`src/rtl/sync_fifo_if.sv`:
```
// Handshake, data and status bundle shared by the FIFO and whatever drives it.
interface sync_fifo_if #(
  parameter int WIDTH = 8,
  parameter int DEPTH = 4
);
  localparam int AW = $clog2(DEPTH);

  logic             clr;
  logic             wr_en;
  logic [WIDTH-1:0] data_in;
  logic             rd_en;
  logic [WIDTH-1:0] data_out;
  logic             full;
  logic             empty;
  logic [AW:0]      count;
  logic             overflow;
  logic             underflow;

  // Producer / register-stage side.
  modport master (
    output clr, wr_en, data_in, rd_en,
    input  data_out, full, empty, count, overflow, underflow
  );

  // FIFO side.
  modport slave (
    input  clr, wr_en, data_in, rd_en,
    output data_out, full, empty, count, overflow, underflow
  );
endinterface

```
`src/rtl/sync_fifo.sv`:
```
// Byte-wide synchronous FIFO with a registered read port, occupancy count,
// derived full/empty flags and sticky overflow/underflow error flags.
module sync_fifo #(
  parameter int WIDTH = 8,
  parameter int DEPTH = 4
) (
  input  logic         clk,
  input  logic         rst,      // asynchronous, active low
  sync_fifo_if.slave   bus
);
  localparam int AW = $clog2(DEPTH);
  localparam logic [AW-1:0] PTR_ONE = AW'(1);
  localparam logic [AW:0]   CNT_ONE = (AW + 1)'(1);
  localparam logic [AW:0]   CNT_MAX = (AW + 1)'(DEPTH);

  logic [WIDTH-1:0] mem [DEPTH];
  logic [AW-1:0]    wr_ptr_reg;
  logic [AW-1:0]    rd_ptr_reg;
  logic [AW:0]      count_reg;
  logic [WIDTH-1:0] data_out_reg;
  logic             overflow_reg;
  logic             underflow_reg;

  logic full;
  logic empty;
  logic push_ok;
  logic pop_ok;

  // Flags come straight from the registered count, so they are glitch-free.
  // A push into a full FIFO is fine when a pop frees a slot in the same cycle;
  // a pop from an empty FIFO is never fine, even alongside a push.
  always_comb begin
    full    = (count_reg == CNT_MAX);
    empty   = (count_reg == '0);
    push_ok = bus.wr_en & (~full | bus.rd_en);
    pop_ok  = bus.rd_en & ~empty;
  end

  // Storage array: written on accepted pushes only, no reset so it maps to RAM.
  always_ff @(posedge clk) begin
    if (!bus.clr && push_ok) begin
      mem[wr_ptr_reg] <= bus.data_in;
    end
  end

  // Pointers, count, registered read data and sticky error flags.
  always_ff @(posedge clk or negedge rst) begin
    if (!rst) begin
      wr_ptr_reg    <= '0;
      rd_ptr_reg    <= '0;
      count_reg     <= '0;
      data_out_reg  <= '0;
      overflow_reg  <= 1'b0;
      underflow_reg <= 1'b0;
    end else if (bus.clr) begin
      // Flush drops every entry but keeps the last word presented downstream.
      wr_ptr_reg    <= '0;
      rd_ptr_reg    <= '0;
      count_reg     <= '0;
      overflow_reg  <= 1'b0;
      underflow_reg <= 1'b0;
    end else begin
      if (push_ok) begin
        wr_ptr_reg <= wr_ptr_reg + PTR_ONE;
      end
      if (pop_ok) begin
        // Reads the pre-edge contents, so a full-FIFO pop+push to the same
        // slot still returns the oldest entry.
        data_out_reg <= mem[rd_ptr_reg];
        rd_ptr_reg   <= rd_ptr_reg + PTR_ONE;
      end
      if (push_ok && !pop_ok) begin
        count_reg <= count_reg + CNT_ONE;
      end else if (pop_ok && !push_ok) begin
        count_reg <= count_reg - CNT_ONE;
      end
      if (bus.wr_en && full && !bus.rd_en) begin
        overflow_reg <= 1'b1;
      end
      if (bus.rd_en && empty) begin
        underflow_reg <= 1'b1;
      end
    end
  end

  // Drive the status and data outputs from registered state only.
  always_comb begin
    bus.data_out  = data_out_reg;
    bus.full      = full;
    bus.empty     = empty;
    bus.count     = count_reg;
    bus.overflow  = overflow_reg;
    bus.underflow = underflow_reg;
  end
endmodule

```
`src/flat_wrapper.sv`:
```
// flat-port wrapper written by rule: the top's interface ports become plain ports
module sync_fifo_flat 
#(
  parameter int WIDTH = 8,
  parameter int DEPTH = 4
)
  (clk, rst, bus_clr, bus_wr_en, bus_data_in, bus_rd_en, bus_data_out, bus_full, bus_empty, bus_count, bus_overflow, bus_underflow);
  sync_fifo_if #(.WIDTH(WIDTH), .DEPTH(DEPTH)) bus_i ();
  input  logic clk;
  input  logic rst;
  input wire logic [$bits(bus_i.clr)-1:0] bus_clr;
  input wire logic [$bits(bus_i.wr_en)-1:0] bus_wr_en;
  input wire logic [$bits(bus_i.data_in)-1:0] bus_data_in;
  input wire logic [$bits(bus_i.rd_en)-1:0] bus_rd_en;
  output wire logic [$bits(bus_i.data_out)-1:0] bus_data_out;
  output wire logic [$bits(bus_i.full)-1:0] bus_full;
  output wire logic [$bits(bus_i.empty)-1:0] bus_empty;
  output wire logic [$bits(bus_i.count)-1:0] bus_count;
  output wire logic [$bits(bus_i.overflow)-1:0] bus_overflow;
  output wire logic [$bits(bus_i.underflow)-1:0] bus_underflow;
  assign bus_i.clr = bus_clr;
  assign bus_i.wr_en = bus_wr_en;
  assign bus_i.data_in = bus_data_in;
  assign bus_i.rd_en = bus_rd_en;
  assign bus_data_out = bus_i.data_out;
  assign bus_full = bus_i.full;
  assign bus_empty = bus_i.empty;
  assign bus_count = bus_i.count;
  assign bus_overflow = bus_i.overflow;
  assign bus_underflow = bus_i.underflow;
  sync_fifo #(.WIDTH(WIDTH), .DEPTH(DEPTH)) u_core (.clk(clk), .rst(rst), .bus(bus_i));
endmodule
```
`config.mk`:
```
export PLATFORM = asap7
export DESIGN_NAME = sync_fifo_flat
export DESIGN_NICKNAME = d
export VERILOG_FILES = /design/src/rtl/sync_fifo_if.sv /design/src/rtl/sync_fifo.sv /design/src/flat_wrapper.sv
export SDC_FILE = /design/constraint.sdc
export NUM_CORES = 1
export LEC_CHECK = 0
export BUFFER_PORTS_ARGS = -buffer_cell BUFx2_ASAP7_75t_R
export CORE_ASPECT_RATIO = 0.75
export CORE_MARGIN = 2
export CORE_UTILIZATION = 45
export CORNER = TC
export DETAILED_ROUTE_END_ITERATION = 10
export GPL_ROUTABILITY_DRIVEN = 0
export PLACE_DENSITY = 0.77
export SYNTH_ARGS = -nofsm -noshare
export SYNTH_HDL_FRONTEND = slang
export SYNTH_SLANG_ARGS = --single-unit
export TNS_END_PERCENT = 100
```
`constraint.sdc`:
```
# times in ps, capacitances in fF
create_clock -name clk -period 300 [get_ports clk]
set_input_delay 45 -clock clk [delete_from_list [all_inputs] [get_ports clk]]
set_output_delay 45 -clock clk [all_outputs]
set_load 5 [all_outputs]
```
Word level (Yosys, flattened, before mapping)
Memories as Yosys holds them, arrays and structs flattened. A register that Yosys moved wholly into a read port is not among the register bits.
Index checks and enable logic that the tools add are counted.
- add/sub/neg operators: 4
- reduce and logical (&&, ||, !) cells: 18
- multiplexer cells: 13
- equal/unequal tests: 1
- bitwise gates (word level): 6
- operators by type and width (operator ; count):
    $mux 3 ; 3
    $mux 2 ; 4
    $reduce_bool 2->1 ; 4
    $logic_and 1x1->1 ; 6
    $mux 1 ; 6
    $logic_not 1->1 ; 5
    $add 2x1->2 const B ; 2
    $add 3x1->3 const B ; 1
    $eq 3x3->1 const B ; 1
    $logic_not 3->1 ; 1
    $not 1->1 ; 3
    $reduce_bool 3->1 ; 1
    $sub 3x1->3 const B ; 1
    $and 1x1->1 ; 2
    $reduce_and 2->1 ; 1
    $or 1x1->1 ; 1
- memories kept: 1
- memory bits (writable): 32
- flip-flop bits (word level): 9
- output and inout bits: 15
- memory list (memory ; depth ; bits a word ; read ports ; clocked after memory_dff ; wr ports ; RTL line ; RTL):
    u_core.mem ; 4 ; 8 ; 1 ; 1 ; 1 ; sync_fifo.sv:16 ; logic [WIDTH-1:0] mem [DEPTH];

Longest topological paths before layout
Gate-level depths: netlist of run 1.
- depth in word-level cells: 9
- depth in mapped cells: 6
- gate-level depth less buffers: 4

Least setup slack after synthesis of run 1
Ideal clock, no wire load.
- path type: register to register
- from: register u_core.count_reg[1], in the netlist u_core.bus.count[1]
- to: memory u_core.mem[0][0]
- cell stages (with the launch flop): 6
- required time: 282.3 ps
- setup time: 17.7 ps
- buffers on the path: 1
- path slack: 59.8 ps
- arrival: 222.5 ps
- path through: DFFASRHQNx1 INVx3 OR4x1 BUFx6f NAND2x2 AO21x2
- cells in the longest elaborated chain, start to end: 7
- ends and longest elaborated chain (element ; RTL line ; RTL):
    start, declared ; sync_fifo.sv:19 ; logic [AW:0] count_reg;
    start signal, assigned ; sync_fifo.sv:73 ; count_reg <= count_reg + CNT_ONE;
    start signal, assigned ; sync_fifo.sv:75 ; count_reg <= count_reg - CNT_ONE;
    $eq 3x3->1 ; sync_fifo.sv:33 ; full = (count_reg == CNT_MAX);
    $not 1->1 ; sync_fifo.sv:35 ; push_ok = bus.wr_en & (~full | bus.rd_en);
    $or 1x1->1 ; sync_fifo.sv:35 ;
    $and 1x1->1 ; sync_fifo.sv:35 ;
    $logic_and 1x1->1 ; sync_fifo.sv:41 ; if (!bus.clr && push_ok) begin
    $mux 1 ; sync_fifo.sv:41 ;
    $mux 1 (implied by the code) ; sync_fifo.sv:42 ; mem[wr_ptr_reg] <= bus.data_in;
    end, declared ; sync_fifo.sv:16 ;
Every way passes these cells.

Final worst setup path of run 1
- from: register u_core.count_reg[0], in the netlist u_core.bus.count[0]
- to: output bus_empty
- cells in the longest elaborated chain, start to end: 1
- ends and longest elaborated chain (element ; RTL line ; RTL):
    $logic_not 3->1 ; sync_fifo.sv:34 ; empty = (count_reg == '0);
    end, declared ; flat_wrapper.sv:17 ; output wire logic [$bits(bus_i.empty)-1:0] bus_empty;
Every way passes these cells.

==> results of run 1 <==
[final cells by class]
| class | count | area [µm²] |
|---|---|---|
| clock inverter | 2 | 0.394 |
| tie | 17 | 0.744 |
| fill | 390 | 34.2 |
| multi-input combinational | 162 | 15.9 |
| clock buffer | 6 | 0.569 |
| tap | 54 | 1.57 |
| timing repair buffer | 38 | 2.90 |
| sequential | 49 | 15.8 |
| inverter | 51 | 2.32 |
[logic make-up (layout without fill, tap and decap cells)]
group | Yosys count | after routing
AND/OR/NAND/NOR | 92 | 92
AO/OA/AOI/OAI | 68 | 68
buffers and inverters | 68 | 97
flip-flops | 49 | 49
XOR/XNOR | 2 | 2
other | 1 | 17
[worst reg2reg max path, delay by kind of cell (launching register included)]
family | cells | stage delay, ps
buffers and inverters | 2 | 69
AOI/OAI and AO/OA | 1 | 17
and+or+nand+nor | 2 | 94
DFF | 1 | 81
[per-layer routing]
layer | wire [µm] | up-vias
M7 | 0 | -
M6 | 0 | 0
M5 | 20 | 0
M4 | 78 | 24
M3 | 337 | 170
M2 | 276 | 1445
M1 | - | 999
[repair_timing]
item | in CTS | in global routing
setup buffers | 0 | 0
hold endpoints to repair | 17 | 4
hold buffers | 1 | 1
[power breakdown]
| part | internal (mW) | total [mW] | switching (mW) |
|---|---|---|---|
| sequential | 0.251 | 0.271 | 0.0202 |
| clock | 0.0352 | 0.102 | 0.0672 |
| combinational | 0.0813 | 0.166 | 0.0847 |
| total | 0.367 | 0.539 | 0.172 |
[final timing paths]
| kind | endpoint | cells after the start |
|---|---|---|
| min in group asynchronous | u_core.rd_ptr_reg[0] | 3 |
| worst min register to register | u_core.mem[3][0] | 2 |
| worst max register to register | u_core.mem[2][5] | 5 |
| worst max-delay path | bus_empty | 3 |
| max in group asynchronous | u_core.bus.overflow | 3 |
| worst min-delay path | u_core.mem[1][3] | 3 |
[layout by cell type, fill, tap and decap left out, types with 2 or more instances in the layout]
cell type    Yosys  routed
BUFx3            7       9
INVx1           48      48
INVx3            1       2
AO21x1           5       5
AND4x1           4       4
AO21x2          24      24
OR4x1            4       4
AND3x1          31      31
OR2x2            2       2
OR3x1           20      20
TIEHIx1          1      17
NAND2x1         20      20
DFFHQNx1        32      32
OA21x2          20      20
NAND2x2          3       3
AND2x2           3       3
DFFASRHQNx1     17      17
BUFx2            7      34
OA211x2         18      18
==> impl_metrics.py, run 1 <==
metrics = {
    "layout": {
        "antenna_cells": 0,
        "drive_above_1_share": 0.382,
        "final_area_um2": 40.2,
        "utilization": 0.540,
        "syn2layout_area_growth_pct": 12.9,
        "final_cells": 379,
        "largest_reg_flops": 32,
        "fin_nets": 337,
    },
    "synthesis": {
        "synth_compound_area_frac": 0.201,
        "synth-xor-area-share": 0.00901,
        "syn_area_um2": 35.6,
        "ys_top_cells_by_area": "DFFHQNx1 26%, DFFASRHQNx1 18%, AND3x1 7.6%, AO21x2 6.9%, INVx1 5.9%",
        "netlist_instances": 280,
        "ys_ff_latch": 49,
        "synth_top_area_share": 0.262,
        "synth_comb_area_leader": "simple AND/OR/NAND/NOR gates",
        "synthAdderAreaFrac": 0,
        "synthArstFlopShare": 0.347,
        "yosysUniqueCellTypes": 30,
        "yosysMostFrequentCell": "INVx1",
        "synth_commonest_cells": "48 x INVx1, 32 x DFFHQNx1, 31 x AND3x1",
        "yosysWarnings": 1,
        "synth.avg_cell_area_um2": 0.127,
        "ys.flop_type": "DFFHQNx1",
        "synthSimpleGateAreaFrac": 0.237,
        "ys_seq_area_frac": 0.443,
        "synth_area_leader_cell": "DFFHQNx1",
    },
    "timing": {
        "min_period_ps": 281,
        "finClkSkew_ps": 5.95,
        "timing.slew.headroom": 0.684,
        "tightest_slew_ps": 101,
        "setup_viol": 0,
        "report.final.slew_viol_count": 0,
        "hold_slack_ps": 15.2,
        "worst_slack_ps": 18.7,
        "timing.setup.tns_ps": 0,
        "fmax_mhz": 3550,
        "min_period_over_period": 0.938,
        "hold_viol": 0,
        "rsz0062_at_grt": "no",
    },
    "grt": {
        "busiest_layer": "M2",
        "grt_use_m3": 0.0978,
        "grt_first_pass_wirelength_mm": 1.12,
        "grt_use_m2": 0.122,
        "use_m4": 0.0161,
        "track_usage": 0.0512,
        "grt_overflow": 0,
        "grt_max_degree": 34,
        "grt_pass1_vias": 2329,
    },
    "setup_path": {
        "startpoint": "u_core.bus.count[0]",
        "crit_family": "flip-flops",
        "crit_path_max_incr_delay_ps": 78,
        "crit_chain": "BUFx3, AND3x2, BUFx2",
        "arrival_ps": 236,
        "path_buf_inv": 2,
        "critPathKind": "register to output port",
        "rrSetupSlack_ps": 31,
        "end_kind": "output port",
        "cp.required_ps": 255,
        "cpMaxStageDelayCell": "DFFASRHQNx1",
        "r2r-start": "u_core.bus.count[0]",
        "path_max_fanout": 7,
        "critPathLaunchType": "register",
    },
    "cts": {
        "root_buffer": "BUFx2",
        "cts_htree_levels": 2,
        "cts_resized": 0,
        "cts_inserted_buffers": 5,
        "cts_tree": "built",
        "clock-sinks": 49,
        "clkTransAtPathRegs_ps": 50,
        "clockBufferDepth": 2,
        "clock_latency_ps": 60,
    },
    "job": {
        "drv_cap": 0,
    },
    "floorplan": {
        "ioPinCount": 28,
        "die_y_um": 11.7,
        "core_region_area_um2": 74.4,
        "rows": 27,
        "die_area_um2": 167,
        "start_util": 0.479,
        "die_w_um": 14.3,
    },
    "worst_hold_path": {
        "hold_start": "bus_data_in[3]",
        "hold_class": "input port to register",
    },
    "placement": {
        "place_area_um2": 39.1,
        "dp.cells": 369,
        "hpwl_um": 523,
        "place_ws_ps": 38.2,
        "io_buffers": 27,
    },
    "power": {
        "cellLeakagePower_nw": 32.2,
        "max-vdd-ir-drop_v": 0.00466,
        "power_density_nw_per_um2": 13400,
        "total_power_mw": 0.539,
    },
    "drt": {
        "route.detailed.drc": 0,
        "wirelength_um": 712,
        "drt_iter0_drc": 106,
        "wl_per_cell_um": 1.88,
        "vias": 2638,
        "dr.pass1.iters": 3,
        "via_per_inst": 6.96,
        "ant_nets": 0,
    },
    "status": {
        "status": "finished, final reports clean",
    },
}
(Power assumes the default switching activity.)
==> inputs of run 2 (changes only) <==
- CAP_MARGIN: not set -> 40
- CELL_PAD_IN_SITES_DETAIL_PLACEMENT: not set -> 1
- CELL_PAD_IN_SITES_GLOBAL_PLACEMENT: not set -> 1
- PLACE_DENSITY: 0.77 -> 0.91
==> run 2 against run 1 <==
Effect of this change: clock-buffer cell count decreased by 1; global-route usage shrank 0.054 points; setup slack worse by 4.9 ps; largest cell class unchanged; highest routed layer unchanged.
==> impl_metrics.py, run 2 (synthesis gave the netlist of run 1 again) <==
metrics = {
    "layout": {
        "antenna_cells": 0,
        "drive_above_1_share": 0.372,
        "fin_nets": 332,
        "largest_reg_flops": 32,
        "final_cells": 374,
        "final_common_cell": "INVx1",
        "utilization": 0.531,
        "layout_common_cells": "48 x INVx1, 34 x BUFx2, 32 x DFFHQNx1, 31 x AND3x1, 24 x AO21x2",
        "syn2layout_area_growth_pct": 10.8,
    },
    "timing": {
        "tightest_slew_ps": 111,
        "fmax_mhz": 3490,
        "hold_viol": 0,
        "min_period_ps": 286,
        "timing.slew.headroom": 0.654,
        "setup_viol": 0,
        "min_period_over_period": 0.954,
        "report.final.slew_viol_count": 0,
        "rsz0062_at_grt": "no",
        "finClkSkew_ps": 7.34,
        "timing.setup.tns_ps": 0,
    },
    "power": {
        "max-vdd-ir-drop_v": 0.00518,
        "cellLeakagePower_nw": 31.3,
        "power_density_nw_per_um2": 13300,
    },
    "drt": {
        "wirelength_um": 700,
        "dr.pass1.iters": 4,
        "via_per_inst": 6.68,
        "ant_nets": 0,
        "vias": 2498,
        "drt_iter0_drc": 76,
        "wl_per_cell_um": 1.87,
        "route.detailed.drc": 0,
    },
    "grt": {
        "grt_overflow": 0,
        "track_usage": 0.0507,
        "grt_pass1_vias": 2264,
        "grt_first_pass_wirelength_mm": 1.13,
        "grt_max_degree": 34,
    },
    "floorplan": {
        "ioPinCount": 28,
        "core_region_area_um2": 74.4,
        "start_util": 0.479,
        "die_w_um": 14.3,
        "rows": 27,
        "die_area_um2": 167,
        "die_y_um": 11.7,
    },
    "placement": {
        "hpwl_um": 543,
        "io_buffers": 27,
        "dp.cells": 364,
    },
    "cts": {
        "root_buffer": "BUFx2",
        "cts_tree": "built",
        "clock-sinks": 49,
        "clock_latency_ps": 59,
        "cts_setup_buffers": 0,
        "cts_htree_levels": 2,
        "cts_inserted_buffers": 5,
        "clkTransAtPathRegs_ps": 49,
        "clockBufferDepth": 2,
    },
    "setup_path": {
        "r2r-start": "u_core.bus.count[1]",
        "end_kind": "output port",
        "r2r-end": "u_core.mem[0][4]",
        "r2r_cells": 5,
        "arrival_ps": 241,
        "critPathLaunchType": "register",
        "path_max_fanout": 7,
        "cp.required_ps": 255,
        "rrSetupSlack_ps": 31,
        "critPathKind": "register to output port",
    },
    "job": {
        "drv_cap": 0,
    },
    "status": {
        "status": "finished, final reports clean",
    },
    "worst_hold_path": {
        "hold_class": "input port to asynchronous set/reset pin",
    },
}
[run 2: cell count changes in the layout (fill, tap and decap cells not counted)]
cell / delta
BUFx3: -6
CKINVDCx5p33: -1
INVx3: +1
BUFx10: -1
BUFx6f: +1
INVx6: +1
[run 2: worst max-delay path by stage]
| stage | startpoint | end | cells after the start |
|---|---|---|---|
| after floorplan | u_core.bus.count[1] | u_core.mem[0][0] | 5 |
| after global placement | bus_wr_en | u_core.mem[3][7] | 5 |
| after detailed placement | bus_wr_en | u_core.mem[3][0] | 5 |
| after CTS | u_core.bus.count[0] | bus_empty | 3 |
| after global routing | u_core.bus.count[0] | bus_empty | 3 |
| final | u_core.bus.count[0] | bus_empty | 3 |
[run 2: metrics by stage]
stage	setup slack, ps	area, µm²	hold WS [ps]	power [mW]
after global routing	7.60	39.5	15.1	0.544
after global placement	47.0	38.7	55.9	0.442
final	13.7	39.5	14.9	0.527
after detailed placement	42.6	38.7	56.3	0.446
after floorplan	59.8	36.3	23.8	0.413
after CTS	14.3	39.4	0.674	0.528
[run 2: worst max-delay path, cell delays in order (launching register included)]
cell	delay, ps
DFFASRHQNx1	81
BUFx3	33
AND3x2	36
BUFx2	31
[run 2: area by class of cell]
type,count,area (µm²)
fillers,536,34.9
inverters,51,2.32
clock buffers,5,0.365
well taps,54,1.57
repair buffers,33,2.52
multi-input cells,162,15.9
flip-flops and latches,49,15.8
clock inverters,3,0.262
tie cells,17,0.744
[run 2: power by group]
part	switching (mW)	internal (mW)	total, mW
Sequential	0.0219	0.251	0.273
Clock	0.0667	0.0225	0.0892
Combinational	0.0842	0.0805	0.165
Total	0.173	0.354	0.527
[run 2: routing by layer]
| layer | global-route usage | up-vias | routed length, µm |
|---|---|---|---|
| M1 | - | 989 | - |
| M2 | 0.134 | 1367 | 315 |
| M3 | 0.0871 | 125 | 298 |
| M4 | 0.0168 | 17 | 70 |
| M5 | 0.00903 | 0 | 16 |
| M6 | 0 | 0 | 0 |
| M7 | 0 | - | 0 |
[run 2: what timing repair did]
item,4_1_cts,5_1_grt
hold buffers,1,1
hold endpoints to repair,17,4
resized for setup,0,0
==> inputs of run 3 (changes only) <==
- CORE_ASPECT_RATIO: 0.75 -> 0.6
==> run 3 against run 2 <==
Effect of this change: wire length increased by 7.1%; cell count decreased by 1.6%; global-route usage increased by 0.31 points; critical path depth unchanged; critical path type unchanged; utilization increased by 0.69 points; clock power increased by 36%.
==> impl_metrics.py, run 3 (synthesis gave the netlist of run 1 again) <==
metrics = {
    "status": {
        "status": "finished, final reports clean",
    },
    "floorplan": {
        "die_area_um2": 169,
        "die_w_um": 15.5,
        "rows": 24,
        "ioPinCount": 28,
        "die_y_um": 10.9,
        "start_util": 0.482,
        "core_region_area_um2": 73.8,
    },
    "cts": {
        "clock-sinks": 49,
        "clock_latency_ps": 57,
        "cts_inserted_buffers": 5,
        "cts_setup_buffers": 0,
        "clockBufferDepth": 2,
        "root_buffer": "BUFx4",
        "cts_tree": "built",
        "clkTransAtPathRegs_ps": 26,
        "cts_htree_levels": 2,
    },
    "power": {
        "power_density_nw_per_um2": 14100,
        "max-vdd-ir-drop_v": 0.00322,
        "cellLeakagePower_nw": 32.0,
    },
    "drt": {
        "wl_m3_um": 322,
        "ant_nets": 0,
        "vias": 2521,
        "via_per_inst": 6.85,
        "route.detailed.drc": 0,
        "drt_iter0_drc": 67,
        "wl_m2_um": 335,
        "wl_m4_um": 77,
        "dr.pass1.iters": 2,
        "wl_per_cell_um": 2.04,
        "wirelength_um": 750,
    },
    "grt": {
        "grt_first_pass_wirelength_mm": 1.18,
        "grt_pass1_vias": 2339,
        "grt_overflow": 0,
        "grt_max_degree": 34,
        "track_usage": 0.0538,
    },
    "layout": {
        "fin_nets": 332,
        "layout_common_cells": "48 x INVx1, 32 x DFFHQNx1, 31 x AND3x1, 29 x BUFx2, 24 x AO21x2",
        "final_common_cell": "INVx1",
        "final_cells": 368,
        "syn2layout_area_growth_pct": 11.4,
        "drive_above_1_share": 0.372,
        "antenna_cells": 0,
        "largest_reg_flops": 32,
    },
    "timing": {
        "hold_viol": 0,
        "timing.slew.headroom": 0.653,
        "tightest_slew_ps": 111,
        "setup_viol": 0,
        "min_period_over_period": 0.919,
        "timing.setup.tns_ps": 0,
        "finClkSkew_ps": 3.59,
        "report.final.slew_viol_count": 0,
        "fmax_mhz": 3630,
        "rsz0062_at_grt": "no",
        "min_period_ps": 276,
    },
    "setup_path": {
        "critPathLaunchType": "register",
        "r2r_cells": 5,
        "r2r-start": "u_core.bus.count[1]",
        "rrSetupSlack_ps": 37,
        "path_max_fanout": 7,
        "arrival_ps": 231,
        "cp.required_ps": 255,
        "critPathKind": "register to output port",
        "r2r-end": "u_core.mem[1][5]",
        "end_kind": "output port",
    },
    "worst_hold_path": {
        "hold_class": "input port to asynchronous set/reset pin",
    },
    "placement": {
        "hpwl_um": 580,
        "dp.cells": 359,
        "io_buffers": 27,
    },
    "job": {
        "drv_cap": 0,
    },
}
## run 3: timing repair
item / 4_1_cts / 5_1_grt
endpoints found under the hold margin: 17 / 0
hold buffers: 1 / 0
resized for setup: 0 / 0
## run 3: layer usage
metal  part of all wire  global-route usage
M2                 0.45               0.141
M3                 0.43              0.0931
M4                 0.10              0.0173
M5                0.019              0.0108
M6                    0                   0
M7                    0                   0
## run 3: layout make-up
| class | instances | area, µm² |
|---|---|---|
| Fill cell | 537 | 34.1 |
| Tie cell | 17 | 0.744 |
| Clock buffer | 8 | 0.991 |
| Multi-Input combinational cell | 162 | 15.9 |
| Timing Repair Buffer | 33 | 2.54 |
| Inverter | 51 | 2.32 |
| Tap cell | 48 | 1.40 |
| Sequential cell | 49 | 15.8 |
## run 3: where the power goes
group / leakage, nW / switching (mW) / internal [mW]
registers: 10.1 / 0.0210 / 0.252
logic: 20.6 / 0.0856 / 0.0807
clock network: 1.28 / 0.0594 / 0.0614
## run 3: critical path, cell delays in order, from the launching register on
cell and delay, ps:
DFFASRHQNx1 73, BUFx3 32, AND3x2 37, BUFx2 31
## run 3: how the worst max path moves through the flow
stage | from | endpoint | slack [ps] | cells past startpoint
final | u_core.bus.count[0] | bus_empty | 24 | 3
after global routing | u_core.bus.count[0] | bus_empty | 18 | 3
after floorplan | u_core.bus.count[1] | u_core.mem[0][0] | 60 | 5
after detailed placement | bus_wr_en | u_core.mem[3][5] | 39 | 5
after global placement | bus_wr_en | u_core.mem[3][7] | 40 | 5
after CTS | u_core.bus.count[0] | bus_empty | 24 | 3
## run 3: stage by stage
stage / power (mW) / util / setup slack (ps) / instance area (µm²) / hold slack (ps)
global route: 0.577 / 0.538 / 17.6 / 39.7 / 6.63
global placement: 0.443 / 0.523 / 40.5 / 38.6 / 55.6
finish: 0.560 / 0.538 / 24.3 / 39.7 / 4.20
detailed placement: 0.447 / 0.523 / 39.1 / 38.6 / 55.9
floorplan: 0.413 / - / 59.8 / 36.3 / 23.8
CTS: 0.563 / 0.538 / 24.1 / 39.7 / 5.07
